### config.mk
export PLATFORM = ihp-sg13g2
export DESIGN_NAME = hcms29xx_rx_flat
export DESIGN_NICKNAME = d
export VERILOG_FILES = /design/src/rtl/hcms29xx_rx_if.sv /design/src/rtl/hcms29xx_rx.sv /design/src/flat_wrapper.sv
export SDC_FILE = /design/constraint.sdc
export NUM_CORES = 1
export LEC_CHECK = 0
export BUFFER_PORTS_ARGS = -buffer_cell sg13g2_buf_2
export CORE_MARGIN = 25
export CORE_UTILIZATION = 52
export DETAILED_ROUTE_END_ITERATION = 7
export GPL_TIMING_DRIVEN = 0
export PLACE_DENSITY = 0.76
export SETUP_SLACK_MARGIN = 0.4
export SLEW_MARGIN = 30
export SYNTH_ARGS = -nofsm -noshare
export SYNTH_HDL_FRONTEND = slang
export SYNTH_SLANG_ARGS = --single-unit
### constraint.sdc
create_clock -name clk -period 13.3 [get_ports clk]
set_clock_uncertainty 0.05 [all_clocks]
set_input_delay 2.66 -clock clk [delete_from_list [all_inputs] [get_ports clk]]
set_output_delay 2.66 -clock clk [all_outputs]
set_load 0.01 [all_outputs]
### src/rtl/hcms29xx_rx_if.sv
// HCMS-29xx device-side serial pins, as driven by the display controller.
interface hcms29xx_rx_if;
    logic ser_clk;
    logic ser_din;
    logic ser_rs;
    logic ser_ce_n;
    logic ser_rst_n;

    modport master (
        output ser_clk,
        output ser_din,
        output ser_rs,
        output ser_ce_n,
        output ser_rst_n
    );

    modport slave (
        input ser_clk,
        input ser_din,
        input ser_rs,
        input ser_ce_n,
        input ser_rst_n
    );
endinterface

### src/rtl/hcms29xx_rx.sv
// HCMS-29xx display receiver: oversamples the serial pins on clk and rebuilds
// the dot image plus the two control words, flagging frames of bad length.
module hcms29xx_rx #(
    parameter int N      = 2,
    parameter int UNIT_W = 20,
    parameter int UNIT_H = 8
) (
    input  logic                        clk,
    input  logic                        rst,
    hcms29xx_rx_if.slave                ser,
    output logic [N*UNIT_W*UNIT_H-1:0]  pdataout,
    output logic [7:0]                  cw0,
    output logic [7:0]                  cw1,
    output logic                        frame_done,
    output logic                        cmd_done,
    output logic                        frame_err,
    output logic                        busy
);

    localparam int L  = N * UNIT_W * UNIT_H;
    localparam int CW = ($clog2(L + 2) > 4) ? $clog2(L + 2) : 4;
    localparam logic [CW-1:0] DOT_LEN = CW'(L);
    localparam logic [CW-1:0] DOT_SAT = CW'(L + 1);
    localparam logic [CW-1:0] CMD_LEN = CW'(8);
    localparam logic [CW-1:0] CMD_SAT = CW'(9);

    typedef enum logic [1:0] {IDLE, SHIFT_DOT, SHIFT_CMD, COMMIT} state_e;

    state_e state_q, state_d;

    // Stage [1] is the synchronized copy; stage [2] is edge-detect history.
    logic [2:0] sclk_q, sce_q;
    logic [1:0] sdin_q, srs_q, srst_q;

    logic [L-1:0]  sr_q, sr_d;
    logic [CW-1:0] cnt_q, cnt_d;
    logic          frame_rs_q, frame_rs_d;
    logic          pend_q, pend_d;
    logic          pend_rs_q, pend_rs_d;
    logic [L-1:0]  pdata_q, pdata_d;
    logic [7:0]    cw0_q, cw0_d, cw1_q, cw1_d;
    logic          frame_done_q, frame_done_d;
    logic          cmd_done_q, cmd_done_d;
    logic          frame_err_q, frame_err_d;

    logic clk_rise, ce_fall, ce_rise, dev_rst, in_frame, start, start_rs, capture;
    logic [7:0] cmd_word;

    assign clk_rise = sclk_q[1] & ~sclk_q[2];
    assign ce_fall  = ~sce_q[1] & sce_q[2];
    assign ce_rise  = sce_q[1] & ~sce_q[2];
    assign dev_rst  = ~srst_q[1];
    assign in_frame = (state_q == SHIFT_DOT) || (state_q == SHIFT_CMD);
    // A ce_n fall seen during COMMIT is parked in pend_q and started from IDLE.
    assign start    = ce_fall | pend_q;
    assign start_rs = pend_q ? pend_rs_q : srs_q[1];
    // ce_n must still be low in the sample that sees the ser_clk rise.
    assign capture  = in_frame & clk_rise & ~sce_q[1];
    assign cmd_word = sr_q[L-1 -: 8];

    // Pin synchronizers, cleared to the idle levels of the link
    always_ff @(posedge clk or posedge rst) begin
        if (rst) begin
            sclk_q <= '0;
            sce_q  <= '1;
            srst_q <= '1;
            sdin_q <= '0;
            srs_q  <= '0;
        end else begin
            sclk_q <= {sclk_q[1:0], ser.ser_clk};
            sce_q  <= {sce_q[1:0], ser.ser_ce_n};
            srst_q <= {srst_q[0], ser.ser_rst_n};
            sdin_q <= {sdin_q[0], ser.ser_din};
            srs_q  <= {srs_q[0], ser.ser_rs};
        end
    end

    // FSM state register
    always_ff @(posedge clk or posedge rst) begin
        if (rst) state_q <= IDLE;
        else     state_q <= state_d;
    end

    // FSM next state: device reset wins from any state
    always_comb begin
        state_d = state_q;
        if (dev_rst) begin
            state_d = IDLE;
        end else begin
            case (state_q)
                IDLE:                 if (start) state_d = start_rs ? SHIFT_CMD : SHIFT_DOT;
                SHIFT_DOT, SHIFT_CMD: if (ce_rise) state_d = COMMIT;
                COMMIT:               state_d = IDLE;
                default:              state_d = IDLE;
            endcase
        end
    end

    // FSM outputs: shift/count while open, length check and commit in COMMIT
    always_comb begin
        sr_d         = sr_q;
        cnt_d        = cnt_q;
        frame_rs_d   = frame_rs_q;
        pend_d       = pend_q;
        pend_rs_d    = pend_rs_q;
        pdata_d      = pdata_q;
        cw0_d        = cw0_q;
        cw1_d        = cw1_q;
        frame_done_d = 1'b0;
        cmd_done_d   = 1'b0;
        frame_err_d  = 1'b0;
        if (dev_rst) begin
            sr_d       = '0;
            cnt_d      = '0;
            frame_rs_d = 1'b0;
            pend_d     = 1'b0;
            pend_rs_d  = 1'b0;
            pdata_d    = '0;
            cw0_d      = 8'h00;
            cw1_d      = 8'h80;
        end else begin
            case (state_q)
                IDLE: begin
                    if (start) begin
                        cnt_d      = '0;
                        frame_rs_d = start_rs;
                        pend_d     = 1'b0;
                    end
                end
                SHIFT_DOT, SHIFT_CMD: begin
                    if (capture) begin
                        sr_d = {sdin_q[1], sr_q[L-1:1]};
                        if (cnt_q != ((state_q == SHIFT_CMD) ? CMD_SAT : DOT_SAT))
                            cnt_d = cnt_q + 1'b1;
                    end
                end
                COMMIT: begin
                    if (ce_fall) begin
                        pend_d    = 1'b1;
                        pend_rs_d = srs_q[1];
                    end
                    if (frame_rs_q) begin
                        if (cnt_q == CMD_LEN) begin
                            if (cmd_word[7]) cw1_d = cmd_word;
                            else             cw0_d = cmd_word;
                            cmd_done_d = 1'b1;
                        end else begin
                            frame_err_d = 1'b1;
                        end
                    end else if (cnt_q == DOT_LEN) begin
                        pdata_d      = sr_q;
                        frame_done_d = 1'b1;
                    end else begin
                        frame_err_d = 1'b1;
                    end
                end
                default: ;
            endcase
        end
    end

    // Datapath and pulse registers
    always_ff @(posedge clk or posedge rst) begin
        if (rst) begin
            sr_q         <= '0;
            cnt_q        <= '0;
            frame_rs_q   <= 1'b0;
            pend_q       <= 1'b0;
            pend_rs_q    <= 1'b0;
            pdata_q      <= '0;
            cw0_q        <= 8'h00;
            cw1_q        <= 8'h80;
            frame_done_q <= 1'b0;
            cmd_done_q   <= 1'b0;
            frame_err_q  <= 1'b0;
        end else begin
            sr_q         <= sr_d;
            cnt_q        <= cnt_d;
            frame_rs_q   <= frame_rs_d;
            pend_q       <= pend_d;
            pend_rs_q    <= pend_rs_d;
            pdata_q      <= pdata_d;
            cw0_q        <= cw0_d;
            cw1_q        <= cw1_d;
            frame_done_q <= frame_done_d;
            cmd_done_q   <= cmd_done_d;
            frame_err_q  <= frame_err_d;
        end
    end

    assign pdataout   = pdata_q;
    assign cw0        = cw0_q;
    assign cw1        = cw1_q;
    assign frame_done = frame_done_q;
    assign cmd_done   = cmd_done_q;
    assign frame_err  = frame_err_q;
    assign busy       = in_frame;

endmodule

### src/flat_wrapper.sv
// flat-port wrapper written by rule: the top's interface ports become plain ports
module hcms29xx_rx_flat 
#(
    parameter int N      = 2,
    parameter int UNIT_W = 20,
    parameter int UNIT_H = 8
)
  (clk, rst, pdataout, cw0, cw1, frame_done, cmd_done, frame_err, busy, ser_ser_clk, ser_ser_din, ser_ser_rs, ser_ser_ce_n, ser_ser_rst_n);
  hcms29xx_rx_if ser_i ();
  input  logic clk;
  input  logic rst;
  output logic [N*UNIT_W*UNIT_H-1:0] pdataout;
  output logic [7:0] cw0;
  output logic [7:0] cw1;
  output logic frame_done;
  output logic cmd_done;
  output logic frame_err;
  output logic busy;
  input wire logic [$bits(ser_i.ser_clk)-1:0] ser_ser_clk;
  input wire logic [$bits(ser_i.ser_din)-1:0] ser_ser_din;
  input wire logic [$bits(ser_i.ser_rs)-1:0] ser_ser_rs;
  input wire logic [$bits(ser_i.ser_ce_n)-1:0] ser_ser_ce_n;
  input wire logic [$bits(ser_i.ser_rst_n)-1:0] ser_ser_rst_n;
  assign ser_i.ser_clk = ser_ser_clk;
  assign ser_i.ser_din = ser_ser_din;
  assign ser_i.ser_rs = ser_ser_rs;
  assign ser_i.ser_ce_n = ser_ser_ce_n;
  assign ser_i.ser_rst_n = ser_ser_rst_n;
  hcms29xx_rx #(.N(N), .UNIT_W(UNIT_W), .UNIT_H(UNIT_H)) u_core (.clk(clk), .rst(rst), .ser(ser_i), .pdataout(pdataout), .cw0(cw0), .cw1(cw1), .frame_done(frame_done), .cmd_done(cmd_done), .frame_err(frame_err), .busy(busy));
endmodule
==> results.txt, run 1 <==
The run finished, with violations left. The checks that failed: max-fanout violations. Source of the worst register-to-register timing path: u_core.state_q[0]$_DFFE_PP0P_.

The number of placed I/O pins is 347, and the critical path buffer and inverter count is 8. In this run, synthesis produced a sequential element count of 683. The worst path needs 4.10 ns of the cycle, external delays included.

No sink is reached through more buffers than the 3 on the longest clock path. After detailed routing, the Metal3 layer carries 46.8 mm of wire. From bottom edge to top edge, the die measures 368 um. In the layout the commonest cells are sg13g2_nand2_1 (1001), sg13g2_dfrbpq_1 (683), sg13g2_buf_2 (410). Grouping stages by cell kind, the critical path spends the most delay in buffers and inverters.

Dividing the detail-routed wire length by the instance count gives 28.9 um. The end point of the worst hold path is u_core.sclk_q[1]$_DFF_PP0_. Once the clock tree was built, the setup fixing pass inserted 0 buffers.

At the end of routability-driven placement, the weighted congestion stood at 0.547. The synthesized cell area is 52600 sq um, and the number of search-and-repair iterations in the first detailed-routing pass is 5. The tools report the worst voltage drop across the vdd grid as 0.00153 V. The core region is 99500 sq um. After routing, the total negative slack on setup checks comes to 0 ns.

The maximum number of pins on one net before global-route repair came out at 17. The number of standard-cell rows in the floorplan came out at 83. The global-route wire length before repair is 165 mm, and the static leakage power is 2.73 uW. Global routing used 10.2% of the available tracks. The total die area is 135000 sq um, and the initial core utilization is 52.8%. The placed instances occupy a cell area of 57900 sq um.

The logs give 0 for the number of antenna violations at the first check in global routing and 0 for the number of maximum-capacitance constraint violations. At the pin with the least slew margin, the transition time is 0.804 ns. The critical hold path startpoint is u_core.sclk_q[0]$_DFF_PP0_. The detailed router finished its first iteration with 1282 violations. The startpoint-to-endpoint class of the critical path is in2async.

The portion of the post-synthesis area used by sequential elements is 63.7%, and the power consumption is 4730 uW. Setup violations remaining at the end of the flow were counted as 0. The logs give 0 for the count of antenna diodes in the layout and 103 for the clock buffer count from CTS.

The worst pin sits at a relative slew slack of 67.9%. The end of the worst register-to-register path was u_core.pdataout[86]$_DFFE_PP0P_. The number of global-route vias before repair is 22800, and the maximum clock rate is 244 MHz.

The number of cells on the worst reg-to-reg path is 13. Summed over all layers, the routed wires come to 108 mm. The number of clock sinks seen by CTS is 683, and the slack of the worst reg-to-reg path is 10.46 ns. The count of cell instances traversed by the critical path is 8, and the critical path arrival is 4.20 ns. The logs give 0 for the well-tap cell count and 2981 for the post-synthesis cell count. Leaving out fill and tap cells, the most frequent cell in the layout is sg13g2_nand2_1. Port buffering added 344 buffers. The most numerous cell type found on the critical path is sg13g2_buf_1.

In the final design database the tool counted 3745 nets. The logs give 2.87 mm for the detailed-routed wire length on Metal4 and 0.35 ns for the clock latency on the worst-skew pair. The tools report the count of cell types in the netlist as 33. The maximum cell stage delay along the critical path was 0.26 ns; the yosys synthesis warning count was 1. TritonCTS built the clock tree. The logs give 0 for the hold violation count in the final report and 4 for the number of levels in the clock H-tree. The number of max-fanout violations in the final report was 1. Traced cell by cell, the critical path runs through buf_2 > inv_2 > buf_1 > buf_1 > buf_1 > buf_1 > buf_1 > buf_1. The final instance area is 63100 sq um. Along the worst path, the maximum fanout reaches 8. The detailed router put a total of 58.7 mm of wire on Metal2. The die extent in x is 368 um.

The final max-slew violation count was 0; the overflow left after global routing was 0. The kind of start point of the critical path was an input pin. The tools report the half-perimeter wire length after placement as 81.5 mm. The worst setup path is captured at an async pin. The ratio of final minimum period to clock period is 30.8%, and the number of vias in the routed layout is 22300. Hold repair after CTS inserted 0 buffers. The worst hold path cell count works out to 0. The highest metal layer carrying signal wires in the routed design is Metal5. Dividing total power by cell area gives a power density of 75.0 nW/um^2. The post-cts sizing count is 0. The slowest stage cell on the critical path was sg13g2_buf_1. Setup repair after global routing left no endpoint under its margin.

The number of vias per cell is 5.96, and the fraction of layout instances using a drive strength above 1 is 16.1%. Remaining design rule violation count: 0. The tools report the buffer cell driving the clock tree root as sg13g2_buf_16. The required time of the critical path is 13.40 ns. Clock-pin slew was measured on the worst setup and hold paths at 0.02 ns.

The growth of design area from synthesis to finish was 20.0%. Synthesis produced a netlist with a net count of 2988. In this run the remaining antenna-violating nets after routing total 0.

The run gives 0.141 ns as the final-layout worst hold slack. The min-delay analysis places its worst path in the category reg2reg. The post-synthesis average cell area came out at 17.6 sq um.
[how the worst max path moves through the flow]
stage                     startpoint                                to  slack, ns
final                            rst  u_core.pdataout[255]$_DFFE_PP0P_       9.20
after global routing             rst  u_core.pdataout[254]$_DFFE_PP0P_       9.07
after CTS                        rst  u_core.pdataout[255]$_DFFE_PP0P_       9.17
after detailed placement         rst  u_core.pdataout[255]$_DFFE_PP0P_       8.76
after global placement           rst  u_core.pdataout[158]$_DFFE_PP0P_       2.09
after floorplan                  rst         u_core.cmd_done$_DFF_PP0_       4.63
[where the power goes]
| group | internal, uW | switching [uW] | total, uW |
|---|---|---|---|
| registers | 2780 | 0.577 | 2780 |
| logic | 29.8 | 61.2 | 91.4 |
| clock network | 1240 | 612 | 1860 |
| total | 4050 | 674 | 4730 |
[Yosys cell counts]
| library cell | instances | area, sq um |
|---|---|---|
| sg13g2_a21o_1 | 1 | 12.7 |
| sg13g2_a21oi_1 | 365 | 3310 |
| sg13g2_a21oi_2 | 1 | 14.5 |
| sg13g2_a22oi_1 | 1 | 10.8 |
| sg13g2_and2_1 | 16 | 145 |
| sg13g2_and3_1 | 4 | 50.8 |
| sg13g2_and4_1 | 1 | 14.5 |
| sg13g2_buf_1 | 79 | 573 |
| sg13g2_buf_16 | 22 | 998 |
| sg13g2_buf_2 | 66 | 599 |
| sg13g2_buf_4 | 43 | 624 |
| sg13g2_buf_8 | 8 | 189 |
| sg13g2_dfrbpq_1 | 683 | 33500 |
| sg13g2_inv_1 | 303 | 1650 |
| sg13g2_mux2_1 | 9 | 163 |
| sg13g2_nand2_1 | 1001 | 7260 |
| sg13g2_nand2_2 | 1 | 10.9 |
| sg13g2_nand2b_1 | 13 | 118 |
| sg13g2_nand3_1 | 14 | 127 |
| sg13g2_nand3b_1 | 3 | 38.1 |
| sg13g2_nand4_1 | 7 | 76.2 |
| sg13g2_nor2_1 | 9 | 65.3 |
| sg13g2_nor2_2 | 1 | 10.9 |
| sg13g2_nor2b_1 | 4 | 36.3 |
| sg13g2_nor3_1 | 11 | 99.8 |
| sg13g2_nor3_2 | 1 | 16.3 |
| sg13g2_nor4_1 | 1 | 10.9 |
| sg13g2_nor4_2 | 1 | 21.8 |
| sg13g2_o21ai_1 | 305 | 2770 |
| sg13g2_or4_1 | 4 | 58.1 |
| sg13g2_tiehi | 1 | 7.26 |
| sg13g2_tielo | 1 | 7.26 |
| sg13g2_xor2_1 | 1 | 14.5 |
[worst reg2reg max path: cells and delay by family, from the launching register on]
family          cells  stage delay (ns)
buf+inv             8             1.74
simple gates        3             0.57
flops               1             0.17
compound gates      2             0.18
[cells by family after synthesis]
family,share of synthesized area [%]
AOI/OAI and AO/OA,11.6
xor gates and xnor gates,0.0276
buffers and inverters,8.81
DFF,63.7
muxes,0.311
other,0.0276
and+or+nand+nor,15.5
[area by class of cell]
| cell class | instances | area [sq um] |
|---|---|---|
| fillers | 4720 | 36400 |
| flip-flops and latches | 683 | 33500 |
| multi-input cells | 1775 | 14500 |
| repair buffers | 652 | 5360 |
| clock buffers | 114 | 5170 |
| plain buffers | 218 | 2980 |
| inverters | 303 | 1650 |
| tie cells | 2 | 14.5 |
[metrics by stage]
stage	cells	setup slack [ns]	utilization, %
2_1_floorplan	2981	4.63	-
3_3_place_gp	3325	2.09	55.9
3_5_place_dp	3633	8.76	58.2
4_1_cts	3747	9.17	63.4
5_1_grt	3747	9.07	63.4
6_report	3747	9.20	63.4
[sequential cells by signal (all words and copies together), names as in the netlist, 2 cells and up]
signal and cells:
u_core.pdataout 320, u_core.sr_q 320, u_core.srst_q 2, u_core.state_q 2, u_core.sclk_q 3, u_core.sdin_q 2
u_core.cw1 7, u_core.cnt_q 9, u_core.cw0 7, u_core.sce_q 3, u_core.srs_q 2
[metal layers]
metal | global-route usage [%] | up-vias
Metal4 | 0.0862 | 2
Metal2 | 25.8 | 10400
Metal5 | 0 | -
Metal3 | 15.8 | 378
Metal1 | - | 11500
(Power assumes the default switching activity.)
==> run 2, diff against run 1 <==
- ABC_AREA: unset -> 1
- clock period: 13.3 -> 3.7 ns (I/O delays scaled with it)
==> run 2 against run 1 <==
Net effect:
- the flow still finishes with violations (max-fanout violations)
- hold slack worse by 0.0035 ns
- sequential share of layout area decreased by 0.19 points
- synthesized area increased by 0.63%
- largest power group unchanged
- highest routed layer unchanged
==> results.txt, run 2 <==
The run finished, with violations left. The checks that failed: max-fanout violations. The tools report the core region area as 99800 sq um (+0.30%).

Setup repair after global routing left no endpoint under its margin. The maximum cell stage delay along the critical path is 0.62 ns (+0.36 ns), and the clock slew seen by the registers of the worst setup and hold paths is 0.03 ns (about the same). Of the available clock period, the critical path in the final layout requires 62.4%.

The total die area is 136000 sq um (+0.55%). The post-synthesis average cell area came out at 19.9 sq um (+13%). The library cells used most frequently in the layout, excluding fill and tap cells, are sg13g2_dfrbpq_1 (683), sg13g2_o21ai_1 (654), sg13g2_buf_2 (378). The final setup violation count is 0 (unchanged), and the final max-slew violation count is 0 (unchanged). The count of antenna diodes in the layout was 0 (unchanged); the number of input and output port buffers inserted was 344 (unchanged). The number of clock sinks seen by CTS was 683 (unchanged).

The run gives 28 (-15%) as the count of cell types in the netlist. The number of placed I/O pins was 347 (unchanged); the area share of xor/xnor cells in the synthesized design was 0.0274% (-0.00017 points). Walking the worst path, the cells encountered are buf_4 > nor2_2 > nor2b_2 > nand3_1 > nor2_1 > nor2_1 > buf_8 > buf_16 > buf_1 > buf_16 > buf_1 > nand2_2 > o21ai_1. The logs give 10.1% (-0.053 points) for the total global routing track utilization and 0 ns (unchanged) for the final-layout setup total negative slack. The run gives 1216 (-5.1%) as the starting DRC count in detailed routing. The tools report the kind of capture point of the worst setup path as a register.

The clock latency on the worst-skew pair was 0.36 ns (about the same). The most area-hungry cell type in the Yosys netlist is sg13g2_dfrbpq_1. Worst relative slew slack: 66.8% (-1.2 points). For the number of search-and-repair iterations in the first detailed-routing pass, the log shows 5 (unchanged). The number of maximum-capacitance constraint violations was 0 (unchanged); the post-synthesis sequential element count was 683 (unchanged).

The power per cell area is 278 nW/um^2 (+270%). The number of standard-cell rows in the floorplan was 83 (unchanged). The tools report the buffer cell driving the clock tree root as sg13g2_buf_16. The area after detailed placement was 58100 sq um (+0.38%). Slack of the worst reg-to-reg path: 1.39 ns (-9.07 ns). The mean routed wirelength per cell is 31.7 um (+9.5%). The run gives 82.8 mm (+1.6%) as the half-perimeter wire length after placement. The library cell used most frequently in the layout, excluding fill and tap cells, is sg13g2_dfrbpq_1. The tools report the clock tree buffer depth as 3 (unchanged). The hold violation count in the final report was 0 (unchanged); the global placer's final weighted congestion was 0.556 (+1.6%).

The floorplan die height was 369 um (+0.27%). The most used flip-flop cell after synthesis is sg13g2_dfrbpq_1. Yosys attributes the largest share of cell area to sg13g2_dfrbpq_1 (63%), sg13g2_o21ai_1 (11%), sg13g2_buf_16 (5.9%), sg13g2_nand3_1 (5.6%), sg13g2_nand2_1 (3.8%).

TritonCTS built the clock tree. The overflow left after global routing was 0 (unchanged). The number of vias per cell was 6.33 (+6.3%). Complex-gate fraction of the synthesized area: 11.5% (-0.11 points). The number of vias in the routed layout was 21600 (-3.4%); the synthesized cell area was 52900 sq um (+0.63%).

For the clock group share of total power, the log shows 37.7% (-1.5 points). Area share of the leading cell type in the synthesized netlist: 63.3% (-0.40 points). Worst voltage drop across the vdd grid: 0.0154 V (+900%).

The die extent in x works out to 369 um (+0.27%). The initial core utilization is 53.0% (+0.17 points), and the post-cts sizing count is 0 (unchanged). The post-CTS setup buffer count was 0 (unchanged); the remaining antenna violation count after routing was 0 (unchanged). For the yosys synthesis warning count, the log shows 1 (unchanged).

The sequential power share was 57.1% (-1.7 points). The run gives 63.3% (-0.40 points) as the portion of the post-synthesis area used by sequential elements. The tools report the number of levels in the clock H-tree as 4 (unchanged). The worst setup path is of the reg2reg kind.

The total wire length after detailed routing was 108 mm (-0.43%); the number of hold buffers added after CTS was 0 (unchanged). The growth of design area from synthesis to finish is 19.7%. The peak fanout along the critical path was 8 (unchanged). The kind of start point of the critical path is a register. The clock buffer count from CTS was 103 (unchanged); the number of global-route vias before repair was 22500 (-1.2%). The final instance area is 63300 sq um (+0.36%), and the number of fill cells is 4553 (-3.5%). The tools report the global-route wire length before repair as 164 mm (-0.50%). The maximum clock rate came out at 433 MHz. The slowest stage cell on the critical path was sg13g2_buf_1. The synthesized net count is 2665 (-11%). The number of nets in the layout was 3406 (-9.1%). In this run the worst hold path is classified as reg2reg. The required time of the critical path was 3.84 ns (-9.56 ns); the power dissipated by switching net loads was 2750 uW (+310%).

Dominant combinational cell family by area after synthesis: buffers and inverters. The transition time at the pin with the least slew margin is 0.834 ns (+0.0299 ns). The logs give 0 (unchanged) for the number of antenna violations at the first check in global routing and 0 (unchanged) for the well-tap cell count. The multiplexer share of the synthesized area was 0% (-0.31 points). The fraction of layout instances using a drive strength above 1 is 21.5% (+5.4 points), and the number of max-fanout violations in the final report is 1 (unchanged). The internal power summed over all cells was 14900 uW (+270%); the remaining design rule violation count was 0 (unchanged).

The fraction of power consumed by combinational cells was 5.2% (+3.3 points); the net switching fraction of the power was 15.6% (+1.4 points). The synthesized-area fraction occupied by and/or/nand/nor cells works out to 12.3% (-3.3 points). The commonest cells after synthesis are sg13g2_dfrbpq_1 (683), sg13g2_o21ai_1 (654), sg13g2_inv_1 (348), sg13g2_nand3_1 (327), sg13g2_nand2_1 (274). sg13g2_dfrbpq_1 is the most common cell in the netlist. The maximum number of pins on one net before global-route repair came out at 17 (unchanged). The final period demand of the worst path is 2.31 ns.

The run gives 2658 (-11%) as the post-synthesis cell count. The critical path arrival is 2.45 ns (-1.75 ns), and the static leakage power is 2.83 uW (+3.7%).
[run 2: cell count changes after synthesis, sizes merged, moves of 25 or more]
| cell | change |
|---|---|
| nand2 | -625 |
| a21oi | -351 |
| o21ai | +349 |
| nand3 | +313 |
| inv | +54 |
| buf | -25 |
[run 2: metrics by stage]
stage | hold slack (ns) | setup slack, ns | total power (uW) | instances | util (%)
2_1_floorplan | 0.134 | 1.22 | 10800 | 2658 | -
3_3_place_gp | 0.138 | 0.254 | 11000 | 3002 | 56.1
3_5_place_dp | 0.134 | 1.23 | 11100 | 3293 | 58.2
4_1_cts | 0.138 | 1.34 | 17700 | 3407 | 63.4
5_1_grt | 0.135 | 1.17 | 18000 | 3408 | 63.4
6_report | 0.138 | 1.39 | 17600 | 3408 | 63.4
[run 2: final timing paths]
path                                        startpoint                               end  cells after the start
setup / recovery           u_core.cnt_q[0]$_DFFE_PP0P_  u_core.pdataout[199]$_DFFE_PP0P_                     13
hold / removal               u_core.srs_q[0]$_DFF_PP0_         u_core.srs_q[1]$_DFF_PP0_                      0
setup reg to reg           u_core.cnt_q[0]$_DFFE_PP0P_  u_core.pdataout[199]$_DFFE_PP0P_                     13
hold reg to reg              u_core.srs_q[0]$_DFF_PP0_         u_core.srs_q[1]$_DFF_PP0_                      0
max in group asynchronous                          rst   u_core.pdataout[98]$_DFFE_PP0P_                      8
min in group asynchronous                          rst      u_core.sr_q[210]$_DFFE_PP0P_                      4
[run 2: critical path: cells and delay by family (launching register included)]
family          cells  cell delay, ns
simple gates        6            0.45
buf+inv             6            1.42
flops               1            0.17
compound gates      1            0.06
[run 2: cells by family (layout without fill, tap and decap cells)]
logic type,after synthesis,in the layout
simple gates,751,751
xor+xnor,1,1
compound gates,671,671
buf+inv,550,1300
other cells,2,2
flops,683,683
[run 2: area by class of cell]
class / count / area, sq um / area share [%]
Timing Repair Buffer: 636 / 5240 / 8.28
Inverter: 357 / 1990 / 3.14
Clock buffer: 114 / 5170 / 8.17
Multi-Input combinational cell: 1423 / 12600 / 19.9
Buffer: 193 / 4850 / 7.66
Sequential cell: 683 / 33500 / 52.8
Tie cell: 2 / 14.5 / 0.0229
[run 2: metal layers]
layer   vias to the layer above  track usage, %  routed length (um)
Metal5                        -               0                  70
Metal4                        9           0.274                2700
Metal2                    10400            25.6               58700
Metal1                    10800               -                   -
Metal3                      415            15.6               46500
[run 2: power by group through the flow]
| stage | Sequential (uW) | Combinational (uW) | Clock, uW |
|---|---|---|---|
| final | 10100 | 920 | 6640 |
| after global placement | 10200 | 784 | 0 |
| after detailed placement | 10100 | 915 | 0 |
| after floorplan | 10200 | 620 | 0 |
| after global routing | 10100 | 995 | 6940 |
| after CTS | 10100 | 922 | 6680 |
==> run 3, diff against run 2 <==
- CORE_UTILIZATION: 52 -> 55
- PLACE_DENSITY: 0.76 -> 0.77
- clock period: 3.7 -> 2.4 ns (I/O delays scaled with it)
==> run 3 against run 2 <==
Net effect:
- clock power grew 55%
- hold slack gained 0.0027 ns
- setup slack lost 0.79 ns
- the run still ends with max-fanout violations unresolved
- sequential cell count is the same
- cell count is essentially flat
- largest power group unchanged
- routed wire length shrank 0.13%
- fmax grew 28%
- critical path depth is the same
- critical path type unchanged
- first-iteration DRC count grew 13%
- global-route usage grew 0.47 points
- non-clock buffer count grew 3
==> results.txt, run 3 (synthesis gave the netlist of run 2 again) <==
For the maximum number of pins on one net before global-route repair, the log shows 17 (unchanged). The logs give 0 (unchanged) for the number of maximum-capacitance constraint violations and 3 (unchanged) for the clock tree buffer depth. The post-CTS setup buffer count was 0 (unchanged). The library cell used most frequently in the layout, excluding fill and tap cells, is sg13g2_dfrbpq_1. The final period demand of the worst path was 1.80 ns (-0.509 ns).

TritonCTS built the clock tree. The total die area came out at 130000 sq um (-4.7%). The end point of the worst hold path was u_core.sce_q[1]$_DFF_PP1_.

Kind of start point of the critical path: a register. For the number of fill cells, the log shows 4084 (-10%). The largest individual stage delay along the critical path comes from the cell sg13g2_buf_1. Broken down by cell family, the worst path's largest delay share belongs to buffers and inverters. The ratio of final minimum period to clock period works out to 75.0% (+13 points). For the starting DRC count in detailed routing, the log shows 1371 (+13%). The number of input and output port buffers inserted was 344 (unchanged). The signal on the critical path passes through inv_2 > nand3_1 > nor2b_2 > nand3_1 > nor2_1 > nor2_1 > buf_8 > buf_16 > buf_4 > buf_16 > buf_1 > nand2_2 > o21ai_1.

The mean routed wirelength per cell is 31.6 um (-0.21%). The tools report the total wire length after detailed routing as 108 mm (-0.13%). The final reports fail on max-fanout violations. The number of global-route vias before repair is 22700 (+0.75%), and the number of levels in the clock H-tree is 4 (unchanged). The worst setup path is captured at a register. The worst register-to-register path begins at u_core.cnt_q[5]$_DFFE_PP0P_. The number of cells on the worst reg-to-reg path is 13 (unchanged), and the number of standard-cell rows in the floorplan is 81 (-2.4%). In this run the most critical hold path is launched from u_core.sce_q[0]$_DFF_PP1_.

The number of vias per cell was 6.33 (about the same); the number of vias in the routed layout was 21600 (+0.079%). Final-layout worst hold slack: 0.140 ns (+0.00266 ns). The maximum clock rate is 556 MHz (+28%).

The transition time at the pin with the least slew margin was 0.306 ns (-0.527 ns); the fraction of layout instances using a drive strength above 1 was 21.6% (+0.16 points). Setup repair after global routing left no endpoint under its margin. Required time of the critical path: 2.56 ns (-1.28 ns).

The tools report the total global routing track utilization as 10.6% (+0.47 points). The run finished, with violations left. Overflow left after global routing: 0 (unchanged). The critical path buffer and inverter count was 6 (unchanged).

The clock latency on the worst-skew pair came out at 0.35 ns (about the same). The number of hold buffers added after CTS is 0 (unchanged). Hold violation count in the final report: 0 (unchanged). The number of nets in the layout was 3409 (+0.088%); the clock slew seen by the registers of the worst setup and hold paths was 0.03 ns (about the same).

The tree is rooted in a sg13g2_buf_16. The remaining design rule violation count was 0 (unchanged); the remaining antenna violation count after routing was 0 (unchanged). The tools report the core region area as 94800 sq um (-5.1%). The tools report the number of clock sinks seen by CTS as 683 (unchanged). The peak fanout along the critical path works out to 8 (unchanged).

The logs give 1.96 ns (-0.49 ns) for the critical path arrival and 0 (unchanged) for the well-tap cell count. The logs give 165 mm (+0.69%) for the global-route wire length before repair and 347 (unchanged) for the number of placed I/O pins. The worst hold path cell count was 0 (unchanged).

The worst voltage drop across the vdd grid was 0.00827 V (-46%); the floorplan die height was 360 um (-2.4%). The initial core utilization was 55.8% (+2.8 points). The path class of the tightest hold or removal check is reg2reg. The slack of the worst reg-to-reg path is 0.60 ns (-0.79 ns). The most critical setup path has its startpoint at u_core.cnt_q[5]$_DFFE_PP0P_. The tools report the global placer's final weighted congestion as 0.567 (+2.0%). The clock buffer count from CTS came out at 103 (unchanged). The number of placed instances with taps included was 3296 (+0.091%). The final max-slew violation count was 0 (unchanged); the post-cts sizing count was 4 (+4).

Die extent in x: 360 um (-2.4%). Startpoint-to-endpoint class of the critical path: reg2reg. The static leakage power is 2.53 uW (-11%).

Number of max-fanout violations in the final report: 1 (unchanged). The tools report the worst relative slew slack as 87.8% (+21 points). Relative to the synthesized area, the layout overhead comes to 19.8%.

The tools report the half-perimeter wire length after placement as 81.8 mm (-1.2%). The maximum cell stage delay along the critical path was 0.22 ns (-0.40 ns). The final setup violation count came out at 0 (unchanged). The run gives 0 (unchanged) as the number of antenna violations at the first check in global routing. The run gives 5 (unchanged) as the number of search-and-repair iterations in the first detailed-routing pass.

The count of antenna diodes in the layout is 0 (unchanged), and the number of standard cells in the final layout excluding fillers is 3411 (+0.088%). Power per cell area: 429 nW/um^2 (+54%). Leaving out fill and tap cells, the most frequent cells in the layout are sg13g2_dfrbpq_1 (683), sg13g2_o21ai_1 (654), sg13g2_buf_2 (381). In this run the critical register-to-register path is captured at u_core.pdataout[232]$_DFFE_PP0P_.
[run 3: how the worst max path moves through the flow]
stage          slack [ns]                          endpoint  cells after the start
2_1_floorplan        0.91         u_core.cmd_done$_DFF_PP0_                      1
3_3_place_gp        -0.07  u_core.pdataout[270]$_DFFE_PP0P_                      2
3_5_place_dp         0.10  u_core.pdataout[232]$_DFFE_PP0P_                     13
4_1_cts              0.42   u_core.pdataout[81]$_DFFE_PP0P_                     13
5_1_grt              0.40  u_core.pdataout[233]$_DFFE_PP0P_                     13
6_report             0.60  u_core.pdataout[232]$_DFFE_PP0P_                     13
[run 3: routing by layer]
metal	track usage, %	wire [um]
Metal2	24.5	53100
Metal3	18.2	51600
Metal4	0.214	3020
Metal5	0	37
[run 3: layout make-up]
type | instances | area, sq um | area share [%]
multi-input cells | 1423 | 12600 | 19.9
flip-flops and latches | 683 | 33500 | 52.8
tie cells | 2 | 14.5 | 0.0229
repair buffers | 639 | 5290 | 8.34
plain buffers | 193 | 4850 | 7.65
inverters | 357 | 2010 | 3.17
clock buffers | 114 | 5170 | 8.16
[run 3: through the flow]
stage | instance area, sq um | power [uW] | setup slack (ns) | TNS (ns) | util, %
detailed placement | 58200 | 17000 | 0.104 | 0 | 61.4
global placement | 56000 | 16900 | -0.0664 | -5.04 | 59.1
global route | 63400 | 27700 | 0.402 | 0 | 66.9
CTS | 63400 | 27200 | 0.418 | 0 | 66.8
finish | 63400 | 27200 | 0.600 | 0 | 66.9
floorplan | 52900 | 16600 | 0.909 | 0 | -
[run 3: power breakdown]
part | internal, uW | total, uW | switching, uW
clock | 6890 | 10300 | 3370
combinational | 537 | 1410 | 875
sequential | 15500 | 15500 | 14.5
total | 22900 | 27200 | 4260
